===== src/rtl/nn_class_decider.sv =====
// Argmax over three signed 9-bit class scores, with a debounced stable-class output.
// The `DECIDER_MARGIN_EN macro compiles in the best-minus-second confidence check against MARGIN.
module nn_class_decider #(
  parameter int unsigned STABLE_COUNT = 4,
  parameter logic [9:0]  MARGIN       = 10'd16
) (
  input  logic        clk,
  input  logic        rst,
  input  logic        in_valid,
  output logic        in_ready,
  input  logic [26:0] scores,
  output logic        out_valid,
  input  logic        out_ready,
  output logic [1:0]  out_class,
  output logic [9:0]  out_margin,
  output logic        stable_valid,
  output logic [1:0]  stable_class
);

  typedef enum logic [1:0] {IDLE, SCAN, DECIDE, HOLD} state_t;

  localparam logic [3:0] STABLE_MAX = 4'(STABLE_COUNT);

  state_t             state;
  logic [26:0]        sc_q;
  logic [1:0]         k;
  logic signed [8:0]  best;
  logic signed [8:0]  second;
  logic [1:0]         best_idx;
  logic [3:0]         cnt;
  logic [1:0]         last_idx;

  logic signed [8:0]  s_k;
  logic [9:0]         diff;
  logic               conf;
  logic [3:0]         cnt_nxt;

  always_comb begin
    s_k = '0;
    case (k)
      2'd0:    s_k = sc_q[8:0];
      2'd1:    s_k = sc_q[17:9];
      default: s_k = sc_q[26:18];
    endcase
  end

  // Both operands are sign-extended to 10 bits; best >= second, so the result is never negative.
  assign diff = {best[8], best} - {second[8], second};

`ifdef DECIDER_MARGIN_EN
  assign conf = (diff >= MARGIN);
`else
  logic unused_margin;
  assign unused_margin = ^MARGIN;
  assign conf = 1'b1;
`endif

  always_comb begin
    cnt_nxt = 4'd1;
    if ((best_idx == last_idx) && (cnt != '0))
      cnt_nxt = (cnt == STABLE_MAX) ? cnt : cnt + 4'd1;
  end

  always_ff @(posedge clk or posedge rst) begin
    if (rst) begin
      state        <= IDLE;
      in_ready     <= 1'b1;
      out_valid    <= 1'b0;
      out_class    <= 2'b11;
      out_margin   <= '0;
      stable_valid <= 1'b0;
      stable_class <= '0;
      sc_q         <= '0;
      k            <= '0;
      best         <= '0;
      second       <= '0;
      best_idx     <= '0;
      cnt          <= '0;
      last_idx     <= '0;
    end else begin
      case (state)
        IDLE: begin
          if (in_valid) begin
            sc_q     <= scores;
            k        <= '0;
            in_ready <= 1'b0;
            state    <= SCAN;
          end
        end
        SCAN: begin
          if (k == 2'd0) begin
            best     <= s_k;
            best_idx <= 2'd0;
            second   <= 9'h100;
          end else if (s_k > best) begin
            second   <= best;
            best     <= s_k;
            best_idx <= k;
          end else if (s_k > second) begin
            second   <= s_k;
          end
          if (k == 2'd2) state <= DECIDE;
          else           k     <= k + 2'd1;
        end
        DECIDE: begin
          out_margin <= diff;
          out_valid  <= 1'b1;
          state      <= HOLD;
          if (conf) begin
            out_class <= best_idx;
            cnt       <= cnt_nxt;
            last_idx  <= best_idx;
            if (cnt_nxt == STABLE_MAX) begin
              stable_class <= best_idx;
              stable_valid <= 1'b1;
            end
          end else begin
            out_class <= 2'b11;
            cnt       <= '0;
          end
        end
        default: begin
          if (out_ready) begin
            out_valid <= 1'b0;
            in_ready  <= 1'b1;
            state     <= IDLE;
          end
        end
      endcase
    end
  end

endmodule


===== config.mk =====
export PLATFORM = ihp-sg13g2
export DESIGN_NAME = nn_class_decider
export DESIGN_NICKNAME = d
export VERILOG_FILES = /design/src/rtl/nn_class_decider.sv
export SDC_FILE = /design/constraint.sdc
export NUM_CORES = 1
export LEC_CHECK = 0
export BUFFER_PORTS_ARGS = -buffer_cell sg13g2_buf_4
export CORE_AREA = 18 18 162 165
export CTS_BUF_LIST = sg13g2_buf_2 sg13g2_buf_4 sg13g2_buf_8
export CTS_CLUSTER_SIZE = 6
export DETAILED_ROUTE_END_ITERATION = 8
export DIE_AREA = 0 0 180 183
export PLACE_DENSITY_LB_ADDON = 0.12
export SLEW_MARGIN = 5
export SYNTH_ARGS = -nofsm -noshare
export SYNTH_HDL_FRONTEND = slang
export SYNTH_SLANG_ARGS = --single-unit
export TNS_END_PERCENT = 1

===== constraint.sdc =====
create_clock -name clk -period 3 [get_ports clk]
set_input_delay 0.3 -clock clk [delete_from_list [all_inputs] [get_ports clk]]
set_output_delay 0.3 -clock clk [all_outputs]
set_load 0.01 [all_outputs]

==> results of run 1 <==
==> how the worst max path moves through the flow <==
stage	from	slack (ns)	cells after the start	to
floorplan	k[0]	1.15	13	best[1]
global placement	k[0]	0.65	11	best[1]
detailed placement	k[0]	0.58	11	best[1]
CTS	k[0]	0.57	11	best[0]
global route	k[0]	0.32	11	best[6]
finish	k[0]	0.59	11	best[0]
==> stage by stage <==
stage / worst slack (ns) / instances
after floorplan: 1.15 / 450
after global placement: 0.647 / 504
after detailed placement: 0.583 / 504
after CTS: 0.570 / 527
after global routing: 0.321 / 527
final: 0.594 / 527
==> cells in the final DEF, fill, tap and decap left out, types with 9 or more instances in the layout <==
cell type / instances
a221oi_1: 11
mux2_1: 61
buf_1: 35
xnor2_1: 10
nand2b_1: 16
buf_8: 17
a21o_1: 18
o21ai_1: 55
a21oi_1: 9
nor3_1: 12
dfrbpq_1: 74
nand2_1: 32
nor2_1: 27
a22oi_1: 13
inv_1: 34
buf_4: 47
==> cells by family after synthesis <==
group | after synthesis | share of synthesized area [%]
simple gates | 135 | 15.9
compound gates | 106 | 14.3
flops | 74 | 46.8
mux | 62 | 14.5
buf+inv | 57 | 5.48
xor+xnor | 16 | 3.00
==> cell type report <==
type	count	area (sq um)	area share [%]
clock buffers	17	401	4.53
multi-input cells	319	3700	41.8
clock inverters	6	32.7	0.369
flip-flops and latches	74	3630	40.9
repair buffers	83	945	10.7
inverters	28	152	1.72
==> metal layers <==
layer | track usage [%] | up-vias | share of wire [%]
Metal1 | - | 1795 | -
Metal2 | 14.1 | 1502 | 50
Metal3 | 10.2 | 30 | 49
Metal4 | 0.0275 | 0 | 0.78
Metal5 | 0 | - | 0
==> synthesized netlist by cell type (all sizes together), types with 3 or more instances <==
library cell	count	area share, %
dfrbpq	74	47
mux2	62	15
o21ai	55	6.4
nand2	33	3.1
buf	29	3.5
inv	28	2.0
nor2	27	2.5
a21o	18	2.9
nand2b	16	1.9
a22oi	13	1.8
nor3	12	1.4
a221oi	11	2.1
xnor2	10	1.9
a21oi	9	1.1
nor2b	8	0.98
or3	8	1.3
or4	8	1.5
xor2	6	1.1
nand3	5	0.59
nand3b	5	0.82
or2	4	0.47
and2	3	0.35
nor4	3	0.42
==> sequential cells by signal, indices dropped and copies added (netlist names) <==
signal,cells
out_margin,10
cnt,4
k,2
last_idx,2
best_idx,2
stable_class,2
sc_q,27
best,9
stable_valid,1
second,9
out_valid,1
out_class,2
in_ready,1
state,2
==> metrics.md, run 1 <==
| Metric | Value |
|---|---|
| Final #Nets | around 550 |
| Die Area | 32900 sq um |
| Ant. Diodes | 0 |
| Reg2reg setup slack | 0.59 ns |
| WL per Instance | around 26 microns |
| Reg2Reg Depth | 11 |
| Hold slack | 0.255 ns |
| Max-fanout violation count | 1 |
| First-pass GRT wire length | 22400 microns |
| Detailed Route WL | 13800 microns |
| Critical Path Fanout Max | 8 |
| Cell mode on critical path | a221oi_1 |
| Crit end category | flop |
| Mapped cell area | 7750 sq um |
| Setup repair bufs after CTS | 0 |
| Syn. warnings | 1 |
| GP Congestion | 0.494 |
| Pre-antenna DRT Iters | 4 |
| Horiz. Die Dim | 180 microns |
| Clock Latency Late Sink | 0.23 ns |
| Rel. slew slack | a little under nine tenths |
| Hold Path Depth | 2 |
| Failing checks | fanout limit |
| Chip height | between 150 and 200 microns |
| Fin crit share | 80.2% |
| Number of CTS-inserted buffers | 17 |
| Routed length on Metal2 | 6860 microns |
| IO Pins | 48 |
| Synth Instances | 450 |
| Status | finished with violations |
| Seq/Total Area, Yosys | 46.8% |
| Crit path DAT | approximately 2.5 ns |
| Metal4 Wirelength | ~110 microns |
| Hold WC Path Type | in -> reg |
| DR iter-0 viols | 168 |
| MaxCap Viol Count | 0 |
| Number of H-tree levels | 4 |
| Clk pin slew, worst setup/hold paths | roughly 0.03 ns |
| DR vias/cell | 6.31 |
| CP Launch Type | flop |
| # Taps | 0 |
| Largest net degree at the start of global routing | 17 |
| Area of the core | roughly 21000 sq um |
| Post-route DRC | 0 |
| Syn_nets | 481 |
| Hold_sp | scores[20] |
| Startpoint of the worst register-to-register path | k[0] |
| Worst Path Required | 3.11 ns |
| CP peak stage delay | around 0.27 ns |
| Placement row count | 38 |
| Max clock buf depth | 2 |
| FF-to-FF End | best[0] |
| CP max stage cell | dfrbpq_1 |
| Worst setup path class | reg -> reg |
| CTS Hold Bufs | 0 |
| Placed cell area | 8430 sq um |
| GR Overflow Total | 0 |
| Final ANT Viol Nets | 0 |
| Post_cts resized | 0 |
| Area grow syn2layout | 14.3% |
| Clock sink count | 74 |
| FMAX | around 420 MHz |
| DR vias | 3327 |
| Antenna violations before repair | 0 |
| Vias in the first global route | 3527 |
| Final HPWL DP | about 11000 microns |
| Input/output buffers | 47 |
| Synth unique cells | 31 |
| Syn avg cell area | 17.2 sq um |
| Setup TNS | 0 ns |
| Final Core Density | ~43% |
| Worst slew pin tran | 0.375 ns |
| Total GRT Usage | 5.95% |
| Share of layout cells above drive strength 1 | 12.9% |
| Tmin final | about 2.4 ns |
| RSZ-0062 raised after global routing | no |
| Hold Path Sink | sc_q[20] |
| Crit-path cells | buf_2, mux2_1, nand2b_1, a221oi_1, a221oi_1, a221oi_1, o21ai_1, o21ai_1, nand2_2, buf_1, mux2_1 |
| CTS root buffer | buf_8 |
| Final setup viols | 0 |
| Final hold vios | 0 |
| Starting Density | 37.6% |
| Final Cell Area | 8860 sq um |
| Clock Skews | 0.00961 ns |
| DR WL Metal3 | 6810 microns |
| Fillers | 1268 |
| Cell family with most CP delay | compound AO/OA/AOI/OAI gates |
| CTS tree | done |
| Synth Register Bits | 74 |
| Pins Over Slew Limit | 0 |
| Ys flop type | dfrbpq_1 |
| CP bufs+invs | 2 |
Power of run 1 is not shown: default switching activity piles up to over one toggle a cycle in this logic, so the estimate is an artifact.
==> run 2, diff against run 1 <==
==> constraint.sdc (replaced) <==
create_clock -name clk -period 2.2 [get_ports clk]
set_input_delay 0.22 -clock clk [delete_from_list [all_inputs] [get_ports clk]]
set_output_delay 0.22 -clock clk [all_outputs]
set_load 0.01 [all_outputs]
==> run 2 against run 1 <==
Against the previous run: the run still ends with fanout limit unresolved; worst setup slack got worse by 0.42 ns; fmax rose by 19%; routed wire length is 0.23% higher; global-route usage decreased by 0.077 points; non-clock buffer count is 13 higher; register-to-register slack got worse by 0.42 ns; cell count is 2.5% higher; critical endpoint is now second[0]; largest cell class unchanged.
==> metrics.md, run 2 (synthesis gave the netlist of run 1 again) <==
| Metric | Value |
|---|---|
| Status | finished with violations (unchanged) |
| Failing checks | fanout limit (unchanged) |
| Final ANT Viol Nets | 0 (unchanged) |
| Fillers | 1274 (was 1268) |
| Input/output buffers | 47 (unchanged) |
| Rel. slew slack | 77.1% (was 85.0%) |
| Final setup viols | 0 (unchanged) |
| CP max stage cell | dfrbpq_1 (unchanged) |
| DR vias/cell | 6.33 (was 6.31) |
| Clock Latency Late Sink | 0.23 ns (about the same) |
| CP bufs+invs | 3 (was 2) |
| Critical Path Fanout Max | 8 (unchanged) |
| Fin crit share | 92.0% (was 80.2%) |
| GR Util Metal3 | 10.5% (was 10.2%) |
| Clock Skews | 0.00904 ns (was 0.00961 ns) |
| Final hold vios | 0 (unchanged) |
| Max clock buf depth | 2 (unchanged) |
| Clk pin slew, worst setup/hold paths | 0.03 ns (about the same) |
| Largest net degree at the start of global routing | 17 (unchanged) |
| CP peak stage delay | 0.23 ns (was 0.27 ns) |
| Metal2 Track Usage GR | 13.3% (was 14.1%) |
| Clock sink count | 74 (unchanged) |
| Most common cell after layout, fill and taps aside | dfrbpq_1 (unchanged) |
| Number of H-tree levels | 4 (unchanged) |
| IO Pins | 48 (unchanged) |
| Total GRT Usage | 5.88% (was 5.95%) |
| Crit end category | flop (unchanged) |
| Vias in the first global route | 3580 (was 3527) |
| Max-fanout violation count | 1 (unchanged) |
| Placement row count | 38 (unchanged) |
| GRT Max-Usage Layer | Metal2 (unchanged) |
| Biggest regs | sc_q x27, out_margin x10 (unchanged) |
| Chip height | 183 microns (unchanged) |
| Final #Nets | 567 (was 554) |
| Die Area | 32900 sq um (unchanged) |
| CTS root buffer | buf_8 (unchanged) |
| WL per Instance | 25.6 microns (was 26.1 microns) |
| Antenna violations before repair | 0 (unchanged) |
| Most flops, register | sc_q (unchanged) |
| Ant. Diodes | 0 (unchanged) |
| CP Launch Type | flop (unchanged) |
| Worst slew pin tran | 0.575 ns (was 0.375 ns) |
| RSZ-0062 raised after global routing | no (unchanged) |
| DR iter-0 viols | 214 (was 168) |
| Number of CTS-inserted buffers | 17 (unchanged) |
| # Taps | 0 (unchanged) |
| Share of layout cells above drive strength 1 | 14.3% (was 12.9%) |
| Pins Over Slew Limit | 0 (unchanged) |
| GP Congestion | 0.496 (was 0.494) |
| Horiz. Die Dim | 180 microns (unchanged) |
| DR vias | 3420 (was 3327) |
| Detailed Route WL | 13800 microns (about the same) |
| Reg2reg setup slack | 0.18 ns (was 0.59 ns) |
| Setup TNS | 0 ns (unchanged) |
| Worst Path Required | 2.31 ns (was 3.11 ns) |
| Hold WC Path Type | in -> reg (unchanged) |
| Pre-antenna DRT Iters | 4 (unchanged) |
| Crit path DAT | 2.14 ns (was 2.51 ns) |
| Area of the core | 20600 sq um (unchanged) |
| Commonest cells after routing, fill and taps aside | 74 x dfrbpq_1, 61 x mux2_1, 55 x o21ai_1, 48 x buf_4, 39 x buf_1 (was 74 x dfrbpq_1, 61 x mux2_1, 55 x o21ai_1, 47 x buf_4, 35 x buf_1) |
| FMAX | 494 MHz (was 416 MHz) |
| Cell family with most CP delay | compound AO/OA/AOI/OAI gates (unchanged) |
| Worst setup path class | reg -> reg (unchanged) |
| First-pass GRT wire length | 22300 microns (was 22400 microns) |
| CTS tree | done (unchanged) |
| Cell mode on critical path | o21ai_1 (was a221oi_1) |
| Final HPWL DP | 11000 microns (about the same) |
| GR Overflow Total | 0 (unchanged) |
| Starting Density | 37.6% (unchanged) |
| Crit-path cells | buf_4, mux2_1, o21ai_1, nor3_1, nor3_1, nand3b_1, o21ai_1, buf_1, buf_1, or3_1, o21ai_1, a21o_1 (was buf_2, mux2_1, nand2b_1, a221oi_1, a221oi_1, a221oi_1, o21ai_1, o21ai_1, nand2_2, buf_1, mux2_1) |
| Area grow syn2layout | 16.1% (was 14.3%) |
| Grt Metal4 use | 0% (was 0.0275%) |
| Post-route DRC | 0 (unchanged) |
| MaxCap Viol Count | 0 (unchanged) |
| Max reg flops | 27 (unchanged) |
| CTS Hold Bufs | 0 (unchanged) |
| Tmin final | 2.02 ns (was 2.41 ns) |
run 2: cell types whose count changed in the layout (fill, tap and decap cells not counted):
cell / delta
buf_2: +6
buf_8: +2
buf_1: +4
buf_4: +1
run 2: worst reg2reg max path, stage by stage, from the launching register on:
cell and delay [ns]:
dfrbpq_1 0.23, buf_4 0.16, mux2_1 0.20, o21ai_1 0.20, nor3_1 0.10, nor3_1 0.15, nand3b_1 0.11, o21ai_1 0.13
buf_1 0.15, buf_1 0.18, or3_1 0.12, o21ai_1 0.05, a21o_1 0.11
run 2: timing repair:
| item | 4_1_cts | 5_1_grt |
|---|---|---|
| setup buffers | 0 | 2 |
| endpoints found under the setup margin | 0 | 16 |
| gates resized for setup | 0 | 5 |
run 2: layer usage:
layer	part of all wire, %	wire [microns]
Metal4	1.5	208
Metal3	51	7030
Metal2	48	6570
Metal5	0	0
run 2: path summary, 6_finish.rpt:
path                                from             to  cells past startpoint
setup / recovery                    k[0]      second[0]                     12
hold / removal                scores[21]       sc_q[21]                      2
setup reg to reg                    k[0]      second[0]                     12
hold reg to reg            out_margin[3]  out_margin[3]                      2
max in group asynchronous            rst        best[2]                      5
min in group asynchronous            rst       sc_q[17]                      2
run 2: final cells by class:
cell class,count,area (sq um),area share (%)
flip-flops and latches,74,3630,40.3
clock buffers,17,401,4.45
multi-input cells,319,3700,41.1
inverters,28,152,1.69
repair buffers,96,1090,12.1
clock inverters,6,32.7,0.363
run 2: per-stage QoR:
stage	instances	hold slack, ns	utilization, %	setup slack, ns	instance area (sq um)
5_1_grt	540	0.143	43.7	0.0000826	9000
3_3_place_gp	515	0.274	41.4	0.157	8540
4_1_cts	538	0.158	43.5	0.0588	8980
6_report	540	0.177	43.7	0.177	9000
2_1_floorplan	450	0.263	-	0.348	7750
3_5_place_dp	515	0.277	41.4	0.0716	8540
Power of run 2 is left out for the same reason.
==> run 3, diff against run 2 <==
==> constraint.sdc (replaced) <==
create_clock -name clk -period 2.2 [get_ports clk]
set_input_delay 0 -clock clk [delete_from_list [all_inputs] [get_ports clk]]
set_output_delay 0 -clock clk [all_outputs]
set_load 0.01 [all_outputs]
==> run 3 against run 2 <==
Against the previous run: first-iteration DRC count decreased by 17%; the flow still finishes with violations (fanout limit); register-to-register slack about the same; worst hold slack got worse by 0.14 ns.
==> metrics.md, run 3 (synthesis gave the netlist of run 1 again) <==
| Metric | Value |
|---|---|
| Status | finished with violations (unchanged) |
| Failing checks | fanout limit (unchanged) |
| DR vias | 3423 (was 3420) |
| Metal4 Wirelength | 127 microns (was 208 microns) |
| Area of the core | 20600 sq um (unchanged) |
| Crit end category | flop (unchanged) |
| Final HPWL DP | 11200 microns (was 11000 microns) |
| Pins Over Slew Limit | 0 (unchanged) |
| Vias in the first global route | 3711 (was 3580) |
| Biggest regs | sc_q x27, out_margin x10 (unchanged) |
| Hold slack | 0.0390 ns (was 0.177 ns) |
| Rel. slew slack | 77.5% (was 77.1%) |
| Final Core Density | 45.9% (was 43.7%) |
| Share of layout cells above drive strength 1 | 12.6% (was 14.3%) |
| DR WL Metal3 | 6830 microns (was 7030 microns) |
| Routed length on Metal2 | 7190 microns (was 6570 microns) |
| Commonest cells after routing, fill and taps aside | 74 x dfrbpq_1, 61 x mux2_1, 55 x o21ai_1, 48 x buf_4, 46 x buf_1 (was 74 x dfrbpq_1, 61 x mux2_1, 55 x o21ai_1, 48 x buf_4, 39 x buf_1) |
| MaxCap Viol Count | 0 (unchanged) |
| Fin crit share | 91.7% (was 92.0%) |
| Chip height | 183 microns (unchanged) |
| Placement row count | 38 (unchanged) |
| CTS tree | done (unchanged) |
| Worst slew pin tran | 0.564 ns (was 0.575 ns) |
| Crit path DAT | 2.14 ns (about the same) |
| Pre-antenna DRT Iters | 4 (unchanged) |
| Final ANT Viol Nets | 0 (unchanged) |
| Number of H-tree levels | 4 (unchanged) |
| FMAX | 496 MHz (was 494 MHz) |
| Max clock buf depth | 2 (unchanged) |
| Tmin final | 2.02 ns (about the same) |
| Min setup slack post-route | 0.182 ns (was 0.177 ns) |
| Total GRT Usage | 6.12% (was 5.88%) |
| Final hold vios | 0 (unchanged) |
| Clk pin slew, worst setup/hold paths | 0.03 ns (about the same) |
| DR vias/cell | 6.01 (was 6.33) |
| IO Pins | 48 (unchanged) |
| Input/output buffers | 47 (unchanged) |
| Largest net degree at the start of global routing | 17 (unchanged) |
| Number of CTS-inserted buffers | 17 (unchanged) |
| First-pass GRT wire length | 23200 microns (was 22300 microns) |
| Clock sink count | 74 (unchanged) |
| Critical Path Fanout Max | 8 (unchanged) |
| WL per Instance | 24.8 microns (was 25.6 microns) |
| # Taps | 0 (unchanged) |
| Max-fanout violation count | 1 (unchanged) |
| Hold WC Path Type | in -> reg (unchanged) |
| Ant. Diodes | 0 (unchanged) |
| Final setup viols | 0 (unchanged) |
| Setup TNS | 0 ns (unchanged) |
| Worst Path Required | 2.32 ns (was 2.31 ns) |
| Fillers | 1208 (was 1274) |
| Starting Density | 37.6% (unchanged) |
| Worst slack, placed | 0.130 ns (was 0.0716 ns) |
| Post-route DRC | 0 (unchanged) |
| CTS root buffer | buf_8 (unchanged) |
| CP Launch Type | flop (unchanged) |
| Die Area | 32900 sq um (unchanged) |
| Clock Latency Late Sink | 0.23 ns (about the same) |
| Most common cell after layout, fill and taps aside | dfrbpq_1 (unchanged) |
| Detailed Route WL | 14100 microns (was 13800 microns) |
| Final #Nets | 597 (was 567) |
| DR iter-0 viols | 177 (was 214) |
| Antenna violations before repair | 0 (unchanged) |
| Worst setup path class | reg -> reg (unchanged) |
| Max reg flops | 27 (unchanged) |
| GP Congestion | 0.492 (was 0.496) |
| Most flops, register | sc_q (unchanged) |
| Horiz. Die Dim | 180 microns (unchanged) |
| Area grow syn2layout | 21.9% (was 16.1%) |
| GR Overflow Total | 0 (unchanged) |
| Clock Skews | 0.00702 ns (was 0.00904 ns) |
==> run 3: changes by cell type in the layout (fill, tap and decap cells not counted) <==
cell	delta
dlygate4sd3_1	+28
buf_8	-1
buf_1	+7
buf_2	-4
==> run 3: through the flow <==
step	instance area [sq um]	cells
after floorplan	7750	450
after global placement	8550	518
after detailed placement	8550	518
after CTS	9440	569
after global routing	9450	570
final	9450	570
==> run 3: layout make-up <==
class                           count  area (sq um)  area share, %
Timing Repair Buffer              126          1540           16.3
Inverter                           28           152           1.61
Clock buffer                       17           401           4.24
Clock inverter                      6          32.7          0.345
Sequential cell                    74          3630           38.3
Multi-Input combinational cell    319          3700           39.2
==> run 3: path summary, 6_finish.rpt <==
kind | cells after the start | endpoint | from | slack [ns]
max | 12 | second[0] | k[0] | 0.18
min | 4 | in_ready | out_ready | 0.04
max reg2reg | 12 | second[0] | k[0] | 0.18
min reg2reg | 2 | out_margin[5] | out_margin[5] | 0.28
max in group asynchronous | 4 | best[2] | rst | 1.55
min in group asynchronous | 3 | sc_q[25] | rst | 0.29
==> run 3: worst max-delay path: stages (launching register included) <==
cell      delay, ns
dfrbpq_1       0.21
mux2_2         0.16
o21ai_1        0.07
a221oi_1       0.29
a221oi_1       0.14
a221oi_1       0.25
o21ai_1        0.13
buf_1          0.13
buf_2          0.13
buf_1          0.10
o21ai_1        0.11
o21ai_1        0.08
a21o_1         0.11
==> run 3: layer usage <==
layer	track usage (%)	vias up	share of wire [%]
Metal1	-	1872	-
Metal2	14.4	1509	51
Metal3	10.5	42	48
Metal4	0	0	0.90
Metal5	0	-	0
==> run 3: timing repair <==
item | CTS | global route
endpoints found under the hold margin | 29 | 0
endpoints found under the setup margin | 0 | 8
setup buffers | 0 | 1
gates resized for setup | 0 | 3
hold buffers | 28 | 0
Power of run 3 is left out for the same reason.
